This design was run with modified .lib files in place of the original ASAP7 PDK's. Gate delays, capacitances and power were changed (see the excerpt below), so these are not the results of the original ASAP7. The PDK's .lef, .gds and wire RC files are unchanged.

===== config.mk =====
export PLATFORM = asap7
export DESIGN_NAME = icache_pref_responder
export DESIGN_NICKNAME = d
export VERILOG_FILES = /design/src/rtl/icache_pref_responder_pkg.sv /design/src/rtl/icache_pref_responder_pe.sv /design/src/rtl/icache_pref_responder.sv
export SDC_FILE = /design/constraint.sdc
export NUM_CORES = 1
export LEC_CHECK = 0
export BC_NLDM_LIB_FILES = /design/modified/asap7sc7p5t_AO_RVT_FF_nldm_211120.lib /design/modified/asap7sc7p5t_INVBUF_RVT_FF_nldm_220122.lib /design/modified/asap7sc7p5t_OA_RVT_FF_nldm_211120.lib /design/modified/asap7sc7p5t_SIMPLE_RVT_FF_nldm_211120.lib /design/modified/asap7sc7p5t_SEQ_RVT_FF_nldm_220123.lib
export BUFFER_PORTS_ARGS = -buffer_cell BUFx2_ASAP7_75t_R
export CORE_AREA = 2 2 18.3 18.5
export CORNER = BC
export DETAILED_ROUTE_END_ITERATION = 6
export DIE_AREA = 0 0 20.3 20.5
export GPL_ROUTABILITY_DRIVEN = 1
export PLACE_DENSITY = 0.91
export SLEW_MARGIN = 20
export SYNTH_ARGS = -nofsm -noshare
export SYNTH_HDL_FRONTEND = slang
export SYNTH_SLANG_ARGS = --single-unit

===== constraint.sdc =====
# times in ps, capacitances in fF
create_clock -name clock -period 788 [get_ports clock]
set_input_delay 39.4 -clock clock [delete_from_list [all_inputs] [get_ports clock]]
set_output_delay 39.4 -clock clock [all_outputs]
set_load 5 [all_outputs]

===== src/rtl/icache_pref_responder_pkg.sv =====
// Shared types for the icache prefetch responder: MSHR entry layout,
// memory command encoding and the default number of outstanding prefetches.
`ifndef PREF_MSHR_SIZE
`define PREF_MSHR_SIZE 4
`endif

package icache_pref_responder_pkg;

    localparam int PREF_MSHR_DEFAULT = `PREF_MSHR_SIZE;

    typedef enum logic [1:0] {
        MEM_NONE  = 2'h0,
        MEM_LOAD  = 2'h1,
        MEM_STORE = 2'h2
    } mem_command_t;

    typedef enum logic [1:0] {
        INVALID = 2'h0,
        REQ     = 2'h1,
        PENDING = 2'h2
    } mshr_state_t;

    typedef struct packed {
        mshr_state_t state;
        logic [31:0] addr;
        logic [3:0]  tag;
    } mshr_entry_t;

    // Memory blocks are 8 bytes; drop the byte offset.
    function automatic logic [31:0] block_addr(input logic [31:0] a);
        return {a[31:3], 3'b000};
    endfunction

endpackage


===== src/rtl/icache_pref_responder_pe.sv =====
// Lowest-index priority encoder shared by allocation, issue and fill lookup.
module pref_pe #(
    parameter int N = 4,
    localparam int IW = (N > 1) ? $clog2(N) : 1
) (
    input  logic [N-1:0]  req,
    output logic [IW-1:0] idx,
    output logic          found
);

    // Scan high to low so the lowest set bit is the last one assigned.
    always_comb begin
        idx   = '0;
        found = 1'b0;
        for (int i = N - 1; i >= 0; i--) begin
            if (req[i]) begin
                idx   = IW'(i);
                found = 1'b1;
            end
        end
    end

endmodule


===== src/rtl/icache_pref_responder.sv =====
// Tracks outstanding instruction prefetches: filters duplicates and hits,
// issues block loads to memory, and forwards returning lines as icache fills.
module icache_pref_responder
    import icache_pref_responder_pkg::*;
#(
    parameter int PREF_MSHR_SIZE = PREF_MSHR_DEFAULT
) (
    input  logic        clock,
    input  logic        reset,
    input  logic [31:0] pref2Icache_addr,
    input  logic        pref2Icache_valid,
    input  logic        cache_hit,
    output logic        hit_valid_line,
    input  logic        mem_grant,
    output logic [1:0]  proc2mem_command,
    output logic [31:0] proc2mem_addr,
    input  logic [3:0]  mem2proc_transaction_tag,
    input  logic [3:0]  mem2proc_data_tag,
    input  logic [63:0] mem2proc_data,
    input  logic        flush,
    output logic        fill_valid,
    output logic [31:0] fill_addr,
    output logic [63:0] fill_data
);

    localparam int IW = (PREF_MSHR_SIZE > 1) ? $clog2(PREF_MSHR_SIZE) : 1;

    mshr_entry_t entries_q [PREF_MSHR_SIZE];
    mshr_entry_t entries_d [PREF_MSHR_SIZE];

    logic [PREF_MSHR_SIZE-1:0] invalid_vec;
    logic [PREF_MSHR_SIZE-1:0] req_vec;
    logic [PREF_MSHR_SIZE-1:0] dup_vec;
    logic [PREF_MSHR_SIZE-1:0] fill_vec;

    logic [IW-1:0] alloc_idx;
    logic [IW-1:0] issue_idx;
    logic [IW-1:0] fill_idx;
    logic          alloc_found;
    logic          issue_found;
    logic          fill_found;

    logic [31:0] req_blk;
    logic        covered;
    logic        do_alloc;
    logic        do_issue;

    assign req_blk = block_addr(pref2Icache_addr);

    // Per-entry status vectors, all from registered state so a slot freed
    // this cycle only becomes visible next cycle.
    generate
        for (genvar gi = 0; gi < PREF_MSHR_SIZE; gi++) begin : g_vec
            assign invalid_vec[gi] = (entries_q[gi].state == INVALID);
            assign req_vec[gi]     = (entries_q[gi].state == REQ);
            assign dup_vec[gi]     = (entries_q[gi].state != INVALID) &&
                                     (entries_q[gi].addr == req_blk);
            assign fill_vec[gi]    = (entries_q[gi].state == PENDING) &&
                                     (mem2proc_data_tag != 4'h0) &&
                                     (entries_q[gi].tag == mem2proc_data_tag);
        end
    endgenerate

    pref_pe #(.N(PREF_MSHR_SIZE)) u_alloc_pe (
        .req   (invalid_vec),
        .idx   (alloc_idx),
        .found (alloc_found)
    );

    pref_pe #(.N(PREF_MSHR_SIZE)) u_issue_pe (
        .req   (req_vec),
        .idx   (issue_idx),
        .found (issue_found)
    );

    pref_pe #(.N(PREF_MSHR_SIZE)) u_fill_pe (
        .req   (fill_vec),
        .idx   (fill_idx),
        .found (fill_found)
    );

    // An entry being filled is still valid this cycle, so a request for the
    // same block is reported as covered through the duplicate match.
    assign covered        = pref2Icache_valid && (cache_hit || (|dup_vec) || !alloc_found);
    assign hit_valid_line = covered;
    assign do_alloc       = pref2Icache_valid && !covered && !flush;
    assign do_issue       = issue_found && mem_grant && !flush;

    // Memory command and fill outputs, same cycle as the triggering inputs.
    always_comb begin
        proc2mem_command = MEM_NONE;
        proc2mem_addr    = '0;
        fill_valid       = 1'b0;
        fill_addr        = '0;
        fill_data        = '0;
        if (do_issue) begin
            proc2mem_command = MEM_LOAD;
            proc2mem_addr    = entries_q[issue_idx].addr;
        end
        if (fill_found) begin
            fill_valid = 1'b1;
            fill_addr  = entries_q[fill_idx].addr;
            fill_data  = mem2proc_data;
        end
    end

    // Next entry state. Alloc targets an INVALID slot, issue a REQ slot and
    // fill a PENDING slot, so the three updates never collide.
    always_comb begin
        entries_d = entries_q;
        if (flush) begin
            for (int i = 0; i < PREF_MSHR_SIZE; i++) begin
                if (entries_q[i].state == REQ) begin
                    entries_d[i].state = INVALID;
                end
            end
        end
        if (do_issue && (mem2proc_transaction_tag != 4'h0)) begin
            entries_d[issue_idx].state = PENDING;
            entries_d[issue_idx].tag   = mem2proc_transaction_tag;
        end
        if (fill_found) begin
            entries_d[fill_idx].state = INVALID;
            entries_d[fill_idx].tag   = 4'h0;
        end
        if (do_alloc) begin
            entries_d[alloc_idx].state = REQ;
            entries_d[alloc_idx].addr  = req_blk;
            entries_d[alloc_idx].tag   = 4'h0;
        end
    end

    // Entry storage; reset clears every slot immediately.
    always_ff @(posedge clock or posedge reset) begin
        if (reset) begin
            for (int i = 0; i < PREF_MSHR_SIZE; i++) begin
                entries_q[i] <= '0;
            end
        end else begin
            entries_q <= entries_d;
        end
    end

endmodule

===== asap7_excerpts/config.mk =====
# Excerpt of asap7/config.mk
# A value set with ?= is a default, which the design's own settings replace.
export DONT_USE_CELLS          = *x1p*_ASAP7* *xp*_ASAP7*
export DONT_USE_CELLS          += SDF* ICG*
export IO_PLACER_H             ?= M4
export IO_PLACER_V             ?= M5
export MIN_ROUTING_LAYER       ?= M2
export MIN_CLK_ROUTING_LAYER   ?= M4
export MAX_ROUTING_LAYER       ?= M7

===== asap7_excerpts/tech.lef =====
# Excerpt of asap7/lef/asap7_tech_1x_201209.lef
LAYER M1
  TYPE ROUTING ;
  DIRECTION VERTICAL ;
  PITCH 0.036 ;
  WIDTH 0.018 ;
END M1
LAYER M2
  TYPE ROUTING ;
  DIRECTION HORIZONTAL ;
  WIDTH 0.018 ;
  PITCH 0.045 0.036 ;
END M2
LAYER M3
  TYPE ROUTING ;
  DIRECTION VERTICAL ;
  PITCH 0.036 ;
  WIDTH 0.018 ;
END M3
LAYER M4
  TYPE ROUTING ;
  DIRECTION HORIZONTAL ;
  PITCH 0.048 ;
  WIDTH 0.024 ;
END M4
LAYER M5
  TYPE ROUTING ;
  DIRECTION VERTICAL ;
  PITCH 0.048 ;
  WIDTH 0.024 ;
END M5
LAYER M6
  TYPE ROUTING ;
  DIRECTION HORIZONTAL ;
  PITCH 0.064 ;
  WIDTH 0.032 ;
END M6
LAYER M7
  TYPE ROUTING ;
  DIRECTION VERTICAL ;
  PITCH 0.064 ;
  WIDTH 0.032 ;
  TYPE ROUTING ;
  DIRECTION VERTICAL ;
END M7
# Excerpt of asap7/lef/asap7sc7p5t_28_R_1x_220121a.lef
SITE asap7sc7p5t
  CLASS CORE ;
  SIZE 0.054 BY 0.270 ;
END asap7sc7p5t

===== asap7_excerpts/setRC.tcl =====
# Excerpt of asap7/setRC.tcl
# Resistance in kohm and capacitance in fF, per um of wire. Final timing uses extracted values instead.
set_layer_rc -layer M2 -resistance 4.62311E-02 -capacitance 1.84542E-01
set_layer_rc -layer M3 -resistance 3.63251E-02 -capacitance 1.53955E-01
set_layer_rc -layer M4 -resistance 2.03083E-02 -capacitance 1.89434E-01
set_layer_rc -layer M5 -resistance 1.93005E-02 -capacitance 1.71593E-01
set_layer_rc -layer M6 -resistance 1.18619E-02 -capacitance 1.76146E-01
set_layer_rc -layer M7 -resistance 1.25311E-02 -capacitance 1.47030E-01
set_wire_rc -signal -resistance 3.23151E-02 -capacitance 1.73323E-01
set_wire_rc -clock -resistance 5.13971E-02 -capacitance 1.44549E-01

===== asap7_excerpts/modified/cells.lib =====
/* modified .lib: these are not the original PDK's values */
/* Excerpt of the modified library that the flow read. Cells: for some kinds of gate, the type with
   the most instances after synthesis of the first run. Some cells of the worst setup path after
   synthesis of the first run are included. Some of that path's arcs have their delay table, with
   only the index points near the path's slews and loads. Where several tables fit an arc's edges,
   the slowest sets its delay; tables that set no delay on this path are left out. Further tables
   are examples, with their first few index points only. All files have the units and conditions of
   the first. Everything else is left out. */
/* /design/modified/asap7sc7p5t_AO_RVT_FF_nldm_211120.lib (modified) */
library (asap7sc7p5t_AO_RVT_FF_nldm_211120) {
  delay_model : table_lookup;
  capacitive_load_unit (1,ff);
  leakage_power_unit : "1pW";
  time_unit : "1ps";
  voltage_unit : "1V";
  nom_voltage : 0.77;
  lu_table_template (delay_template_7x7_x1) {
    variable_1 : input_net_transition;
    variable_2 : total_output_net_capacitance;
  }
  power_lut_template (power_template_7x7_x1) {
    variable_1 : input_transition_time;
    variable_2 : total_output_net_capacitance;
  }
  cell (AO21x1_ASAP7_75t_R) {
    area : 0.08748;
    leakage_power () {
      value : 47.5688;
    }
    pin (Y) {
      direction : output;
      function : "(A1 * A2) + (B)";
      max_capacitance : 46.08;
      timing () {
        related_pin : "A1";
        timing_sense : positive_unate;
        timing_type : combinational;
        cell_rise (delay_template_7x7_x1) {
          index_1 ("5, 10, 20");
          index_2 ("0.72, 1.44, 2.88");
          values ( \
            "15.751, 18.6568, 23.8614", \
            "16.8726, 19.783, 24.9807", \
            "18.7295, 21.6932, 26.9462" \
          );
        }
      }
      internal_power () {
        related_pin : "B";
        when : "(!A1 * !A2)";
        rise_power (power_template_7x7_x1) {
          index_1 ("5, 10, 20");
          index_2 ("0.72, 1.44, 2.88");
          values ( \
            "0.150721, 0.157812, 0.163961", \
            "0.143484, 0.149319, 0.155683", \
            "0.139247, 0.144536, 0.151257" \
          );
        }
      }
    }
    pin (A1) {
      direction : input;
      capacitance : 0.551807;
    }
    pin (A2) {
      direction : input;
      capacitance : 0.564414;
    }
    pin (B) {
      direction : input;
      capacitance : 0.564672;
    }
  }
}
/* /design/modified/asap7sc7p5t_INVBUF_RVT_FF_nldm_220122.lib (modified) */
library (asap7sc7p5t_INVBUF_RVT_FF_nldm_211120) {
  lu_table_template (delay_template_7x7_x1) {
    variable_1 : input_net_transition;
    variable_2 : total_output_net_capacitance;
  }
  cell (BUFx2_ASAP7_75t_R) {
    area : 0.0729;
    leakage_power () {
      value : 57.4059;
    }
    pin (Y) {
      direction : output;
      function : "A";
      max_capacitance : 92.16;
      timing () {
        related_pin : "A";
        timing_sense : positive_unate;
        timing_type : combinational;
        cell_fall (delay_template_7x7_x1) {
          index_1 ("5, 10, 20");
          index_2 ("2.88, 5.76");
          values ( \
            "17.9463, 22.3341", \
            "19.8319, 24.186", \
            "23.4363, 27.7935" \
          );
        }
      }
    }
    pin (A) {
      direction : input;
      capacitance : 0.432782;
    }
  }
  cell (INVx1_ASAP7_75t_R) {
    area : 0.04374;
    leakage_power () {
      value : 21.8529;
    }
    pin (Y) {
      direction : output;
      function : "!A";
      max_capacitance : 46.08;
      timing () {
        related_pin : "A";
        timing_sense : negative_unate;
        timing_type : combinational;
        cell_rise (delay_template_7x7_x1) {
          index_1 ("5, 10");
          index_2 ("0.72, 1.44, 2.88");
          values ( \
            "5.66287, 7.81609, 12.0325", \
            "7.27438, 9.64965, 13.847" \
          );
        }
      }
    }
    pin (A) {
      direction : input;
      capacitance : 0.615344;
    }
  }
}
/* /design/modified/asap7sc7p5t_OA_RVT_FF_nldm_211120.lib (modified) */
library (asap7sc7p5t_OA_RVT_FF_nldm_211120) {
  lu_table_template (delay_template_7x7_x1) {
    variable_1 : input_net_transition;
    variable_2 : total_output_net_capacitance;
  }
  power_lut_template (power_template_7x7_x1) {
    variable_1 : input_transition_time;
    variable_2 : total_output_net_capacitance;
  }
  cell (OA211x2_ASAP7_75t_R) {
    area : 0.11664;
    leakage_power () {
      value : 78.0077;
    }
    pin (Y) {
      direction : output;
      function : "(A1 * B * C) + (A2 * B * C)";
      max_capacitance : 92.16;
      timing () {
        related_pin : "C";
        timing_sense : positive_unate;
        timing_type : combinational;
        when : "(A1 * A2 * B)";
        cell_fall (delay_template_7x7_x1) {
          index_1 ("10, 20");
          index_2 ("1.44, 2.88, 5.76");
          values ( \
            "31.8244, 35.063, 40.1992", \
            "35.4659, 38.71, 43.8295" \
          );
        }
      }
      internal_power () {
        related_pin : "C";
        when : "(!A1 * A2 * B)";
        rise_power (power_template_7x7_x1) {
          index_1 ("5, 10");
          index_2 ("1.44, 2.88, 5.76");
          values ( \
            "0.251546, 0.258122, 0.268243", \
            "0.249213, 0.255566, 0.265775" \
          );
        }
      }
    }
    pin (A1) {
      direction : input;
      capacitance : 0.400463;
    }
    pin (A2) {
      direction : input;
      capacitance : 0.42211;
    }
    pin (B) {
      direction : input;
      capacitance : 0.323393;
    }
    pin (C) {
      direction : input;
      capacitance : 0.330973;
    }
  }
}
/* /design/modified/asap7sc7p5t_SIMPLE_RVT_FF_nldm_211120.lib (modified) */
library (asap7sc7p5t_SIMPLE_RVT_FF_nldm_250407) {
  lu_table_template (delay_template_7x7) {
    variable_1 : input_net_transition;
    variable_2 : total_output_net_capacitance;
  }
  cell (AND3x1_ASAP7_75t_R) {
    area : 0.08748;
    cell_leakage_power : 45.7824;
    leakage_power () {
      value : 45.7824;
    }
    pin (Y) {
      direction : output;
      function : "(A * B * C)";
      max_capacitance : 46.08;
      timing () {
        related_pin : "C";
        timing_sense : positive_unate;
        timing_type : combinational;
        cell_rise (delay_template_7x7) {
          index_1 ("5, 10, 20, 40");
          index_2 ("2.88, 5.76");
          values ( \
            "31.9328, 42.4917", \
            "32.8137, 43.3627", \
            "34.4232, 44.9917", \
            "36.8994, 47.6311" \
          );
        }
      }
    }
    pin (A) {
      direction : input;
      capacitance : 0.535724;
    }
    pin (B) {
      direction : input;
      capacitance : 0.502207;
    }
    pin (C) {
      direction : input;
      capacitance : 0.529242;
    }
  }
  cell (AND5x1_ASAP7_75t_R) {
    area : 0.11664;
    pin (Y) {
      direction : output;
      function : "(A * B * C * D * E)";
      max_capacitance : 368.64;
      timing () {
        related_pin : "E";
        timing_sense : positive_unate;
        timing_type : combinational;
        cell_rise (delay_template_7x7) {
          index_1 ("5, 10");
          index_2 ("5.76, 11.52");
          values ( \
            "57.1003, 78.1056", \
            "57.9443, 78.9476" \
          );
        }
      }
    }
    pin (A) {
      direction : input;
      capacitance : 0.46394;
    }
    pin (B) {
      direction : input;
      capacitance : 0.427252;
    }
    pin (C) {
      direction : input;
      capacitance : 0.426093;
    }
    pin (D) {
      direction : input;
      capacitance : 0.425829;
    }
    pin (E) {
      direction : input;
      capacitance : 0.459532;
    }
  }
  cell (NAND2x1_ASAP7_75t_R) {
    area : 0.08748;
    cell_leakage_power : 59.8787;
    leakage_power () {
      value : 59.8787;
    }
    pin (Y) {
      direction : output;
      function : "(!A) + (!B)";
      max_capacitance : 46.08;
      timing () {
        related_pin : "A";
        timing_sense : negative_unate;
        timing_type : combinational;
        cell_rise (delay_template_7x7) {
          index_1 ("5, 10");
          index_2 ("0.72, 1.44, 2.88");
          values ( \
            "7.59984, 9.56206, 13.3763", \
            "9.2061, 11.18, 15.0203" \
          );
        }
      }
    }
    pin (A) {
      direction : input;
      capacitance : 0.949502;
    }
    pin (B) {
      direction : input;
      capacitance : 0.950884;
    }
  }
  cell (NOR2x1_ASAP7_75t_R) {
    area : 0.08748;
    cell_leakage_power : 38.5332;
    leakage_power () {
      value : 38.5332;
    }
    pin (Y) {
      direction : output;
      function : "(!A * !B)";
      max_capacitance : 46.08;
      timing () {
        related_pin : "A";
        timing_sense : negative_unate;
        timing_type : combinational;
        cell_fall (delay_template_7x7) {
          index_1 ("10, 20");
          index_2 ("0.72, 1.44, 2.88");
          values ( \
            "10.9322, 13.2568, 17.7254", \
            "13.8914, 16.8381, 21.7802" \
          );
        }
      }
    }
    pin (A) {
      direction : input;
      capacitance : 0.947813;
    }
    pin (B) {
      direction : input;
      capacitance : 0.960645;
    }
  }
  cell (OR4x1_ASAP7_75t_R) {
    area : 0.10206;
    cell_leakage_power : 48.486;
    leakage_power () {
      value : 48.486;
    }
    pin (Y) {
      direction : output;
      function : "(A) + (B) + (C) + (D)";
      max_capacitance : 46.08;
      timing () {
        related_pin : "A";
        timing_sense : positive_unate;
        timing_type : combinational;
        cell_rise (delay_template_7x7) {
          index_1 ("5, 10, 20");
          index_2 ("0.72, 1.44");
          values ( \
            "11.2774, 13.6059", \
            "12.8887, 15.22", \
            "15.1099, 17.4877" \
          );
        }
      }
    }
    pin (A) {
      direction : input;
      capacitance : 0.56496;
    }
    pin (B) {
      direction : input;
      capacitance : 0.527735;
    }
    pin (C) {
      direction : input;
      capacitance : 0.526607;
    }
    pin (D) {
      direction : input;
      capacitance : 0.542181;
    }
  }
  cell (TIEHIx1_ASAP7_75t_R) {
    area : 0.04374;
    cell_leakage_power : 0.648635;
    leakage_power () {
      value : 0.648635;
    }
    pin (H) {
      direction : output;
      function : "1";
    }
  }
  cell (XNOR2x2_ASAP7_75t_R) {
    area : 0.16038;
    cell_leakage_power : 77.1825;
    leakage_power () {
      value : 77.1825;
    }
    pin (Y) {
      direction : output;
      function : "(A * B) + (!A * !B)";
      max_capacitance : 92.16;
    }
    pin (A) {
      direction : input;
      capacitance : 1.09306;
    }
    pin (B) {
      direction : input;
      capacitance : 1.02448;
    }
  }
  cell (XOR2x2_ASAP7_75t_R) {
    area : 0.16038;
    pin (Y) {
      direction : output;
      function : "(A * !B) + (!A * B)";
      max_capacitance : 92.16;
      timing () {
        related_pin : "A";
        timing_sense : non_unate;
        timing_type : combinational;
        cell_rise (delay_template_7x7) {
          index_1 ("10, 20, 40");
          index_2 ("1.44, 2.88, 5.76");
          values ( \
            "29.2053, 32.2836, 37.5143", \
            "32.239, 35.3198, 40.5538", \
            "36.7247, 39.7812, 45.0017" \
          );
        }
      }
    }
    pin (A) {
      direction : input;
      capacitance : 1.00578;
    }
    pin (B) {
      direction : input;
      capacitance : 1.09256;
    }
  }
}
/* /design/modified/asap7sc7p5t_SEQ_RVT_FF_nldm_220123.lib (modified) */
library (asap7sc7p5t_SEQ_RVT_FF_nldm_220123) {
  lu_table_template (delay_template_7x7) {
    variable_1 : input_net_transition;
    variable_2 : total_output_net_capacitance;
  }
  power_lut_template (passive_power_template_7x1) {
    variable_1 : input_transition_time;
  }
  cell (DFFASRHQNx1_ASAP7_75t_R) {
    area : 0.37908;
    leakage_power () {
      value : 198.298;
    }
    pin (QN) {
      direction : output;
      function : "IQN";
      max_capacitance : 46.08;
      timing () {
        related_pin : "CLK";
        timing_sense : non_unate;
        timing_type : rising_edge;
        cell_fall (delay_template_7x7) {
          index_1 ("5, 10, 20");
          index_2 ("0.72, 1.44, 2.88");
          values ( \
            "51.8618, 57.4258, 66.3944", \
            "54.0375, 59.6086, 68.5782", \
            "58.0167, 63.5789, 72.5607" \
          );
        }
      }
    }
    pin (CLK) {
      direction : input;
      capacitance : 0.39749;
      internal_power () {
        when : "(!D * !RESETN * !SETN * !QN)";
        rise_power (passive_power_template_7x1) {
          index_1 ("5, 10");
          values ( \
            "0.224115, 0.220872" \
          );
        }
      }
    }
    pin (D) {
      direction : input;
      capacitance : 0.492509;
    }
    pin (RESETN) {
      direction : input;
      capacitance : 0.634298;
    }
    pin (SETN) {
      direction : input;
      capacitance : 0.919923;
    }
    ff (IQN,IQNN) {
      clear : "!SETN";
      clocked_on : "CLK";
      next_state : "!D";
      preset : "!RESETN";
    }
  }
}

The following results are with the modified .lib, not the original.
# After elaboration in Yosys (flattened, before gate mapping)
# Cells that the tools add are included.
# Widths: inputs -> output; s select.
# word_totals
register_bits	152
latchBits	0
ram_bits	0
rom_bits	0
output_inout_bits	132
elab_cells	141
mem_count	0
# op_classes
add_sub_neg	0
mul	0
div_mod_pow	0
magnitude_cmp	6
n_eq_ne	16
n_shift	0
mux	67
n_bitwise	3
n_reduce_logical	37
# ops
cell	n
$bwmux 152	7
$demux 38 s2	7
$mux 152	3
$mux 36	5
$bmux 38 s2	2
$eq 32x32->1	4
$mux 38	3
$mux 32	2
$mux 64	1
$mux 2	20
$logic_and 1x1->1	21
$eq 4x4->1	4
$mux 1	14
$mux 4	3
$ge 3x3->1 const B	3
$lt 3x1->1 const B	3
$not 2->3	3
$eq 2x1->1 const B	4
$eq 2x2->1 const B	4
$logic_not 2->1	4
$reduce_bool 2->1	4
$reduce_bool 4->1	2
$reduce_or 4->1	1
$logic_not 1->1	3
$logic_or 1x1->1	2

# Depth between registers and ports, before layout
# Gate-level depths: netlist of the first run.
# depth
depth_word	20
depth_mapped	11

# Hierarchy
# A second synthesis of the first run with hierarchy kept.
# unflattened
cells_unflattened	1308
area_unflattened_um2	161.415
# modules_own_cells
module	n_inst	cells_per_inst	area_each_um2
icache_pref_responder	1	1290	159.753
pref_pe	3	6	0.554

# Worst setup path before layout of the first run
# No wires, ideal clock.
# synth_timing
path_type	reg2out
from	register entries_q[78] in the netlist's numbering
to	output port fill_addr[21]
arrival_ps	314.3
required_ps	748.6
path_slack_ps	434.3
path_stages_with_launch	10
path_buffers	2
cell_sequence	DFFASRHQNx1 > XOR2x2 > AND5x1 > AND3x1 > AND2x2 > NOR2x1 > BUFx2 > BUFx2 > OA211x2 > OA21x2
# synth_between
elab_chain_len	9
word_cells_on_any_way	11
cone_classes	eq/ne: 1; mux: 8; bitwise: 1; reduce/logical: 1
# synth_lines
element	line	rtl
start: declaration	icache_pref_responder.sv:28	mshr_entry_t entries_q [PREF_MSHR_SIZE];
start signal: assignment	icache_pref_responder.sv:140	entries_q <= entries_d;
$eq 4x4->1 *	icache_pref_responder.sv:60	(entries_q[gi].tag == mem2proc_data_tag);
$logic_and 1x1->1 *	icache_pref_responder.sv:59	(mem2proc_data_tag != 4'h0) &&
$mux 2 (2 in a row)	icache_pref_responder_pe.sv:16	if (req[i]) begin
$not 2->3 (not written as such)	icache_pref_responder.sv:102	fill_addr = entries_q[fill_idx].addr;
$bmux 38 s2	icache_pref_responder.sv:102	
$mux 36 (not written as such) (2 in a row)	icache_pref_responder.sv:102	
$mux 32 *	icache_pref_responder.sv:100	if (fill_found) begin
end: declaration	icache_pref_responder.sv:22	output logic [31:0] fill_addr,
# Every way passes the cells marked *; elsewhere a longest branch is shown, timed or not. The select of a mux whose other input is x is not followed.

# Final worst setup path of the first run
# layout_timing
from	register entries_q[113] in the netlist's numbering
to	output port fill_addr[27]
# layout_between
elab_chain_len	10
word_cells_on_any_way	12
cone_classes	eq/ne: 1; mux: 8; bitwise: 1; reduce/logical: 2
# layout_lines
element	line	rtl
$eq 2x2->1 *	icache_pref_responder.sv:58	assign fill_vec[gi] = (entries_q[gi].state == PENDING) &&
$logic_and 1x1->1 *	icache_pref_responder.sv:58	
$logic_and 1x1->1 *	icache_pref_responder.sv:59	
$mux 2 (2 in a row)	icache_pref_responder_pe.sv:16	
$not 2->3 (not written as such)	icache_pref_responder.sv:102	
$bmux 38 s2	icache_pref_responder.sv:102	
$mux 36 (not written as such) (2 in a row)	icache_pref_responder.sv:102	
$mux 32 *	icache_pref_responder.sv:100	
# Marked as above.

# The excerpt's cells in the synthesized netlist of the first run
# synth_cell_usage
cell	n	total_area_um2
DFFASRHQNx1	140	53.071
BUFx2	139	10.133
AO21x1	117	10.235
NAND2x1	117	10.235
INVx1	116	5.074
AND3x1	95	8.311
OA211x2	90	10.498
XNOR2x2	60	9.623
OR4x1	30	3.062
XOR2x2	15	2.406
AND5x1	6	0.700
NOR2x1	6	0.525
TIEHIx1	1	0.044
other types (24)	335	37.806
total	1267	161.721

# Cell delays on the worst setup path before layout of the first run
# No wires, ideal clock.
# synth_path_start
path_type	reg2out
launch_clock_arrival_ps	0.0
# synth_path_arcs
cell	pins	edges	in_slew_ps	fanout	output_load_fF	cell_delay_ps
DFFASRHQNx1	CLK -> QN	rise -> fall	0.0	2	1.93	58.3
XOR2x2	A -> Y	fall -> rise	30.8	1	0.46	32.6
AND5x1	E -> Y	rise -> rise	7.5	1	0.53	38.4
AND3x1	C -> Y	rise -> rise	14.8	7	4.40	39.2
AND2x2	B -> Y	rise -> rise	39.7	3	2.50	31.7
NOR2x1	A -> Y	rise -> fall	16.3	2	0.87	13.3
BUFx2	A -> Y	fall -> fall	14.2	10	3.36	22.1
BUFx2	A -> Y	fall -> fall	13.4	10	3.25	21.6
OA211x2	C -> Y	fall -> fall	13.1	1	0.48	30.8
OA21x2	A2 -> Y	fall -> fall	9.8	1	5.00	26.3
# synth_capture
arrival_ps	314.3
required_ps	748.6
path_slack_ps	434.3

The following results are with the modified .lib, not the original.
==> results of run 1 <==
kinds of logic (layout without fill, tap and decap cells):
group	after synthesis	after routing	synth area share
AOI/OAI and AO/OA	385	385	0.264
and+or+nand+nor	377	377	0.213
buffers and inverters	280	406	0.110
DFF	140	140	0.328
xor gates and xnor gates	83	83	0.0830
other	2	147	0.000541
power groups by stage:
stage                     clock network [mW]  logic, mW  registers, mW
after floorplan                            0      0.908          0.372
after global placement                     0      0.975          0.442
after detailed placement                   0      0.988          0.445
after CTS                              0.212      0.993          0.442
after global routing                   0.221       1.04          0.452
final                                  0.215       1.01          0.447
stage by stage:
step,cells,utilization
floorplan,1412,-
global placement,1606,0.672
detailed placement,1606,0.672
CTS,1649,0.695
global route,1658,0.699
finish,1658,0.699
worst max-delay path by stage:
stage                     cells after the start       endpoint  slack [ps]           start
after global routing                          9  fill_addr[28]         208  entries_q[113]
after detailed placement                      9  fill_addr[30]         307  entries_q[113]
after global placement                        9  fill_addr[23]         310  entries_q[113]
after floorplan                               9  fill_addr[21]         434   entries_q[78]
final                                         9  fill_addr[27]         219  entries_q[113]
after CTS                                     9  fill_addr[28]         234  entries_q[113]
critical path, delay by kind of cell (launching register included):
kind	cells	cell delay (ps)
compound gates	3	145
buf+inv	3	102
flops	1	91
simple gates	3	91
placed cells by master (no fill, tap or decap), drive strengths merged, types with 11 or more instances in the layout:
| master | Yosys | layout |
|---|---|---|
| AND2 | 73 | 73 |
| AND3 | 95 | 95 |
| AND4 | 16 | 16 |
| AO21 | 117 | 117 |
| AO22 | 18 | 18 |
| AO221 | 12 | 12 |
| AOI21 | 31 | 31 |
| BUF | 164 | 278 |
| DFFASRHQN | 140 | 140 |
| INV | 116 | 128 |
| NAND2 | 121 | 121 |
| OA21 | 61 | 61 |
| OA211 | 90 | 90 |
| OAI22 | 45 | 45 |
| OR2 | 11 | 11 |
| OR3 | 11 | 11 |
| OR4 | 30 | 30 |
| TIEHI | 1 | 140 |
| XNOR2 | 68 | 68 |
| XOR2 | 15 | 15 |
cell type report:
type | count | area [µm²] | area share
multi-input cells | 845 | 90.7 | 0.495
flip-flops and latches | 140 | 53.1 | 0.289
repair buffers | 258 | 19.2 | 0.105
tie cells | 147 | 6.43 | 0.0351
inverters | 116 | 5.10 | 0.0278
clock buffers | 20 | 4.36 | 0.0238
well taps | 120 | 3.50 | 0.0191
clock inverters | 12 | 0.933 | 0.00509
layer usage:
| metal | GRT usage | routed length [µm] |
|---|---|---|
| M7 | 0 | 0 |
| M6 | 0 | 10 |
| M5 | 0.0564 | 336 |
| M4 | 0.0654 | 980 |
| M3 | 0.280 | 2410 |
| M2 | 0.280 | 1250 |
==> flow_summary.json, run 1 <==
{
  "outcome": "finished, final reports clean",
  "critPathSlowestCell": "AO221x2",
  "worstPathCellList": "INVx1 -> AND5x1 -> AND3x1 -> AO221x2 -> BUFx6f -> NAND2x1 -> OA211x2 -> OA21x2 -> BUFx2",
  "worst_r2r_path_depth": 8,
  "largest-register": "entries_q",
  "placed_area_um2": 176,
  "drv_slew": 0,
  "switching_share": 0.437,
  "path_clk_slew_ps": 13,
  "synth_ff_type": "DFFASRHQNx1",
  "wl_per_cell_um": 3.01,
  "dieArea_um2": 416,
  "grt_max_degree": 95,
  "fin_hold_ws_ps": 2.68,
  "clkPwrFrac": 0.128,
  "grt_pass1_vias": 12356,
  "core_um2": 262,
  "required_ps": 749,
  "arrival_ps": 530,
  "max_clock_freq_mhz": 1760,
  "synth_area_um2": 162,
  "dp_hpwl_mm": 3.41,
  "cts_hold_buf": 11,
  "ant_nets": 0,
  "slew_headroom": 0.165,
  "p_comb_frac": 0.604,
  "setup_viol": 0,
  "tritoncts": "done",
  "die_y_um": 20.5,
  "yosysSeqAreaShare": 0.328,
  "p_seq_frac": 0.267,
  "ys_async_sr_fraction": 1.00,
  "synth-seq-cells": 140,
  "drc": 0,
  "yosys.cell_count.top_type": "DFFASRHQNx1",
  "fin_ws_ps": 219,
  "cap_violations": 0,
  "finalPower_mw": 1.67,
  "hp-start": "mem2proc_transaction_tag[1]",
  "track_usage": 0.139,
  "tightest_slew_ps": 267,
  "hold_violations": 0,
  "largest_reg_flops": 140,
  "viasPerCell": 8.50,
  "min_path_type": "in2reg",
  "vias": 14093,
  "peakVddDrop_mv": 4.89,
  "start_util": 0.616,
  "syn_inst": 1267,
  "synth_top_area_share": 0.328,
  "grt_pass1_wl_mm": 7.21,
  "drive_above_1_share": 0.398,
  "preCtsSetupSlack_ps": 307,
  "reg.largest.list": "entries_q (140)",
  "criticalPathCategory": "reg2out",
  "synth_common_cells": "DFFASRHQNx1 (140), BUFx2 (139), AO21x1 (117), NAND2x1 (117), INVx1 (116)",
  "synth_area_leader_cell": "DFFASRHQNx1",
  "final_nets": 1635,
  "timing.rr.start": "entries_q[46]",
  "cts-htree-levels": 4,
  "end_kind": "output port",
  "powerDensity_mw_per_mm2": 9130,
  "die_w_um": 20.3,
  "holdPathStages": 3,
  "nFillCells": 1341,
  "fin_crit_sh": 0.722,
  "first_iter_violations": 542,
  "worstSetupStartpointType": "flop",
  "path_max_fanout": 68,
  "cts_setup_buffers": 0,
  "io_pins": 242,
  "synth_area_leaders": "DFFASRHQNx1 (33%), OA211x2 (6.5%), AO21x1 (6.3%), NAND2x1 (6.3%), BUFx2 (6.3%)",
  "finalClockSkew_ps": 8.56,
  "intPower_uw": 942,
  "p_leak_nw": 73.9,
  "antenna_cells": 0,
  "rsz0062_at_grt": "false",
  "place.gp.congestion": 0.636,
  "max_stage_delay_ps": 93,
  "period_minus_slack_ps": 569,
  "synth_cell_type_count": 37,
  "drtPass1Iterations": 4,
  "numCtsBuffers": 17,
  "rr_endpoint": "entries_q[23]",
  "cts_root_buf": "BUFx4",
  "clkSinkCount": 140,
  "globalRoute.totalOverflow": 0,
  "min_to": "entries_q[115]",
  "io_buffers": 231,
  "clk_path_buf_depth": 2,
  "p_sw_uw": 731,
  "setup_tns_ps": 0,
  "ctsResizeCount": 0,
  "stdcell_area_um2": 183,
  "syn_area_per_cell_um2": 0.128,
  "synth_warnings": 1,
  "worstSkewPairLatency_ps": 71,
  "r2r_slack_ps": 289,
  "routed_wl_mm": 4.98,
  "num_rows": 60,
  "syn_to_final_growth_pct": 13.4
}
No activity file was read; power rests on OpenSTA's default activity.
==> run 2: changes to the inputs <==
Settings changed: CORE_AREA 2 2 18.3 18.5 to 2 2 19.8 20, DIE_AREA 0 0 20.3 20.5 to 0 0 21.8 22, PLACE_DENSITY 0.91 to 0.82.
Clock period 788 ps to 460 ps, I/O delays scaled along.
The following results are with the modified .lib, not the original.
==> flow_summary.json, run 2 (synthesis gave the netlist of run 1 again) <==
{
  "outcome": "finished with violations",
  "violations": "negative hold slack",
  "num_rows": 66,
  "grt_pass1_wl_mm": 7.49,
  "ant_nets": 0,
  "cap_violations": 0,
  "fin_hold_ws_ps": -0.621,
  "end_kind": "output port",
  "grt_pass1_vias": 12523,
  "post-route-util": 0.596,
  "preCtsSetupSlack_ps": 60.3,
  "seqCellArea_um2": 53.1,
  "track_usage": 0.126,
  "switching_share": 0.445,
  "drc": 0,
  "p_comb_frac": 0.609,
  "peakVddDrop_mv": 3.56,
  "numCtsBuffers": 17,
  "path_clk_slew_ps": 15,
  "cts_root_buf": "BUFx4",
  "antenna_cells": 0,
  "r2r_slack_ps": 52,
  "path_max_fanout": 64,
  "layout_commonest_cell": "BUFx2",
  "vias": 14256,
  "min_path_type": "in2async",
  "cts_setup_buffers": 0,
  "io_pins": 242,
  "globalRoute.totalOverflow": 0,
  "setup_tns_ps": 0,
  "start_util": 0.512,
  "nFillCells": 1638,
  "rsz0062_at_grt": "false",
  "first_iter_violations": 466,
  "max_clock_freq_mhz": 2190,
  "viasPerCell": 8.25,
  "tritoncts": "done",
  "clkPwrFrac": 0.123,
  "multi_input_comb_area_um2": 90.7,
  "placed_area_um2": 179,
  "tightest_slew_ps": 201,
  "grt_max_degree": 78,
  "p_seq_frac": 0.268,
  "period_minus_slack_ps": 457,
  "dieArea_um2": 480,
  "p_sw_mw": 1.26,
  "finalClockSkew_ps": 5.26,
  "io_buffers": 231,
  "dp_hpwl_mm": 3.70,
  "place.gp.congestion": 0.641,
  "drtPass1Iterations": 5,
  "finalPower_mw": 2.83,
  "fin_ws_ps": 3.11,
  "reg.largest.list": "entries_q (140)",
  "final_nets": 1694,
  "intPower_mw": 1.57,
  "wl_per_cell_um": 3.01,
  "required_ps": 437,
  "largest-register": "entries_q",
  "drv_slew": 0,
  "clk_path_buf_depth": 2,
  "die_w_um": 21.8,
  "slew_headroom": 0.371,
  "routed_wl_mm": 5.20,
  "core_um2": 316,
  "setup_viol": 0,
  "largest_reg_flops": 140,
  "clkSinkCount": 140,
  "cts-htree-levels": 4,
  "final_cell_mix": "BUFx2 (294), DFFASRHQNx1 (140), TIEHIx1 (140)",
  "arrival_ps": 434,
  "stdcell_area_um2": 188,
  "fin_crit_sh": 0.993,
  "worstSkewPairLatency_ps": 69,
  "worstSetupStartpointType": "flop",
  "powerDensity_mw_per_mm2": 15100,
  "drive_above_1_share": 0.421,
  "syn_to_final_growth_pct": 16.3,
  "p_leak_nw": 76.1,
  "criticalPathCategory": "reg2out",
  "die_y_um": 22,
  "hold_violations": 1
}
==> run 2: cell type report <==
cell class | instances | share of cell area
Clock buffer | 19 | 0.0206
Clock inverter | 13 | 0.00535
Inverter | 116 | 0.0271
Multi-Input combinational cell | 845 | 0.482
Sequential cell | 140 | 0.282
Tap cell | 132 | 0.0205
Tie cell | 147 | 0.0342
Timing Repair Buffer | 317 | 0.128
==> run 2: metal layers <==
metal	global-route usage	up-vias	routed length, µm
M3	0.256	1647	2540
M4	0.0458	304	881
M1	-	4830	-
M2	0.259	7465	1430
M5	0.0520	4	345
M7	0	-	0
M6	0.00140	6	6
==> run 2: through the flow <==
| step | hold WS, ps | instances |
|---|---|---|
| detailed placement | 41.0 | 1635 |
| finish | -0.621 | 1729 |
| CTS | 0.597 | 1728 |
| global placement | 39.9 | 1635 |
| global route | 0.943 | 1729 |
| floorplan | 40.3 | 1412 |
==> run 2: what timing repair did <==
action	4_1_cts	5_1_grt
endpoints found under the setup margin	0	15
gates resized for setup	0	3
endpoints found under the hold margin	197	1
hold buffers	61	1
==> run 2: final timing paths <==
path / startpoint / cells past startpoint / endpoint
min reg2reg: entries_q[116] / 2 / entries_q[116]
max: entries_q[79] / 9 / fill_addr[28]
min: reset / 5 / entries_q[74]
min in group clock: pref2Icache_addr[28] / 3 / entries_q[108]
max in group asynchronous: reset / 6 / entries_q[146]
max reg2reg: entries_q[58] / 8 / entries_q[69]
==> run 2: power groups by stage <==
stage | clock [mW] | sequential (mW) | combinational, mW
after global placement | 0 | 0.751 | 1.67
after floorplan | 0 | 0.638 | 1.56
after detailed placement | 0 | 0.756 | 1.69
after global routing | 0.360 | 0.768 | 1.77
final | 0.349 | 0.759 | 1.72
after CTS | 0.346 | 0.750 | 1.70
==> run 2: critical path: stages (launching register included) <==
cell and delay, ps:
DFFASRHQNx1 67, XOR2x2 34, AND5x1 38, AND3x2 38
AO221x2 32, BUFx6f 28, NAND2x1 9, OA211x2 32
OA21x2 20, BUFx2 22
==> run 3: changes to the inputs <==
Settings changed: CORE_AREA 2 2 19.8 20 to 2 2 14.6 27.3, DIE_AREA 0 0 21.8 22 to 0 0 16.6 29.3.
The following results are with the modified .lib, not the original.
==> flow_summary.json, run 3 (synthesis gave the netlist of run 1 again) <==
{
  "grtUsagem2": 0.256,
  "fin_crit_sh": 0.970,
  "io_buffers": 231,
  "numCtsBuffers": 17,
  "finalNonFillerCells": 1765,
  "final_cell_mix": "BUFx2 (270), DFFASRHQNx1 (140), TIEHIx1 (140)",
  "start_util": 0.514,
  "p_sw_mw": 1.27,
  "layout_commonest_cell": "BUFx2",
  "p_comb_frac": 0.583,
  "drc": 0,
  "final_nets": 1676,
  "grt_most_used_layer": "M2",
  "p_seq_frac": 0.258,
  "max_clock_freq_mhz": 2240,
  "outcome": "finished, final reports clean",
  "largest_reg_flops": 140,
  "p_leak_nw": 77.5,
  "cts_root_buf": "BUFx8",
  "cap_violations": 0,
  "switching_share": 0.430,
  "clk_path_buf_depth": 2,
  "grt_max_degree": 141,
  "setup_viol": 0,
  "gr-usage-m3": 0.247,
  "routed_wl_mm": 5.13,
  "drtPass1Iterations": 4,
  "cts-htree-levels": 4,
  "critPathSlowestCell": "DFFASRHQNx1",
  "setup_tns_ps": 0,
  "drive_above_1_share": 0.414,
  "track_usage": 0.122,
  "reg.largest.list": "entries_q (140)",
  "slew_headroom": 0.236,
  "max_stage_delay_ps": 65,
  "dieArea_um2": 486,
  "antenna_cells": 0,
  "viasPerCell": 8.11,
  "crit_family": "simple AND/OR/NAND/NOR gates",
  "num_rows": 93,
  "syn_to_final_growth_pct": 18.1,
  "crit_buf_inv": 2,
  "finalClockSkew_ps": 7.44,
  "nFillCells": 1549,
  "ant_nets": 0,
  "fin_hold_ws_ps": 1.35,
  "required_ps": 437,
  "first_iter_violations": 406,
  "path_clk_slew_ps": 10,
  "clkSinkCount": 140,
  "io_pins": 242,
  "worstPathCellList": "XOR2x2 -> AND5x1 -> AND3x1 -> AO221x2 -> BUFx3 -> NAND2x1 -> OA211x2 -> OA21x2 -> BUFx2",
  "tritoncts": "done",
  "vias": 14313,
  "wl_m2_mm": 1.46,
  "drv_slew": 0,
  "grt_pass1_vias": 12722,
  "grt_pass1_wl_mm": 7.51,
  "grt_use_m4": 0.0549,
  "wl_per_cell_um": 2.91,
  "hold_violations": 0,
  "min_path_type": "in2reg",
  "die_y_um": 29.3,
  "powerDensity_mw_per_mm2": 15500,
  "rsz0062_at_grt": "false",
  "core_um2": 315,
  "post-route-util": 0.607,
  "clkPwrFrac": 0.159,
  "place.gp.congestion": 0.700,
  "arrival_ps": 423,
  "peakVddDrop_mv": 4.09,
  "globalRoute.totalOverflow": 0,
  "intPower_mw": 1.68,
  "period_minus_slack_ps": 446,
  "worstSkewPairLatency_ps": 66,
  "criticalPathCategory": "reg2out",
  "ctsResizeCount": 0,
  "wl_m3_mm": 2.51,
  "largest-register": "entries_q",
  "tightest_slew_ps": 244,
  "worstSetupStartpointType": "flop",
  "r2r_slack_ps": 40,
  "path_max_fanout": 29,
  "die_w_um": 16.6,
  "end_kind": "output port",
  "post-place-cells": 1691,
  "dr_wl_m4_um": 926,
  "dp_hpwl_mm": 3.55
}
## run 3: cell count changes in the layout (fill, tap and decap cells not counted), moves of 2 or more
cell,previous run,this run
BUFx3,14,24
BUFx4f,1,3
BUFx10,16,0
BUFx6f,9,4
BUFx2,294,270
INVx4,6,0
INVx2,2,4
BUFx16f,0,18
## run 3: path summary, 6_finish.rpt
check / start / cells after the start / end
max in group asynchronous: reset / 6 / entries_q[124]
worst max register to register: entries_q[60] / 8 / entries_q[55]
worst min register to register: entries_q[78] / 2 / entries_q[78]
min in group asynchronous: reset / 5 / entries_q[60]
worst min-delay path: pref2Icache_addr[29] / 3 / entries_q[33]
worst max-delay path: entries_q[78] / 9 / fill_addr[24]
## run 3: metrics by stage
stage / setup WS, ps / power (mW) / area (µm²)
after floorplan: 123 / 2.19 / 168
after global placement: 56.5 / 2.41 / 180
after detailed placement: 55.9 / 2.44 / 180
after CTS: 4.77 / 2.92 / 190
after global routing: 3.28 / 3.03 / 191
final: 13.8 / 2.95 / 191
## run 3: what timing repair did
item                                    4_1_cts  5_1_grt
hold endpoints to repair                    115        4
hold buffers                                 35        3
endpoints found under the setup margin        0       10
setup buffers                                 0        2
## run 3: cell type report
class,count,area (µm²),area share
clock inverters,9,0.627,0.00328
clock buffers,23,6.60,0.0346
multi-input cells,845,90.7,0.475
well taps,186,5.42,0.0284
flip-flops and latches,140,53.1,0.278
repair buffers,299,22.9,0.120
inverters,116,5.10,0.0267
tie cells,147,6.43,0.0337
## run 3: power groups by stage
stage / clock network (mW) / registers [mW] / logic, mW
2_1_floorplan: 0 / 0.638 / 1.56
5_1_grt: 0.485 / 0.769 / 1.77
6_report: 0.469 / 0.761 / 1.72
4_1_cts: 0.467 / 0.752 / 1.70
3_3_place_gp: 0 / 0.750 / 1.66
3_5_place_dp: 0 / 0.756 / 1.69
## run 3: layer usage
metal | share of wire | up-vias
M7 | 0 | -
M6 | 0.00078 | 0
M5 | 0.045 | 8
M4 | 0.18 | 223
M3 | 0.49 | 1722
M2 | 0.28 | 7566
M1 | - | 4794
## run 3: worst min-delay path: stages
cell and delay, ps:
BUFx2 12, BUFx2 25, OA21x2 22
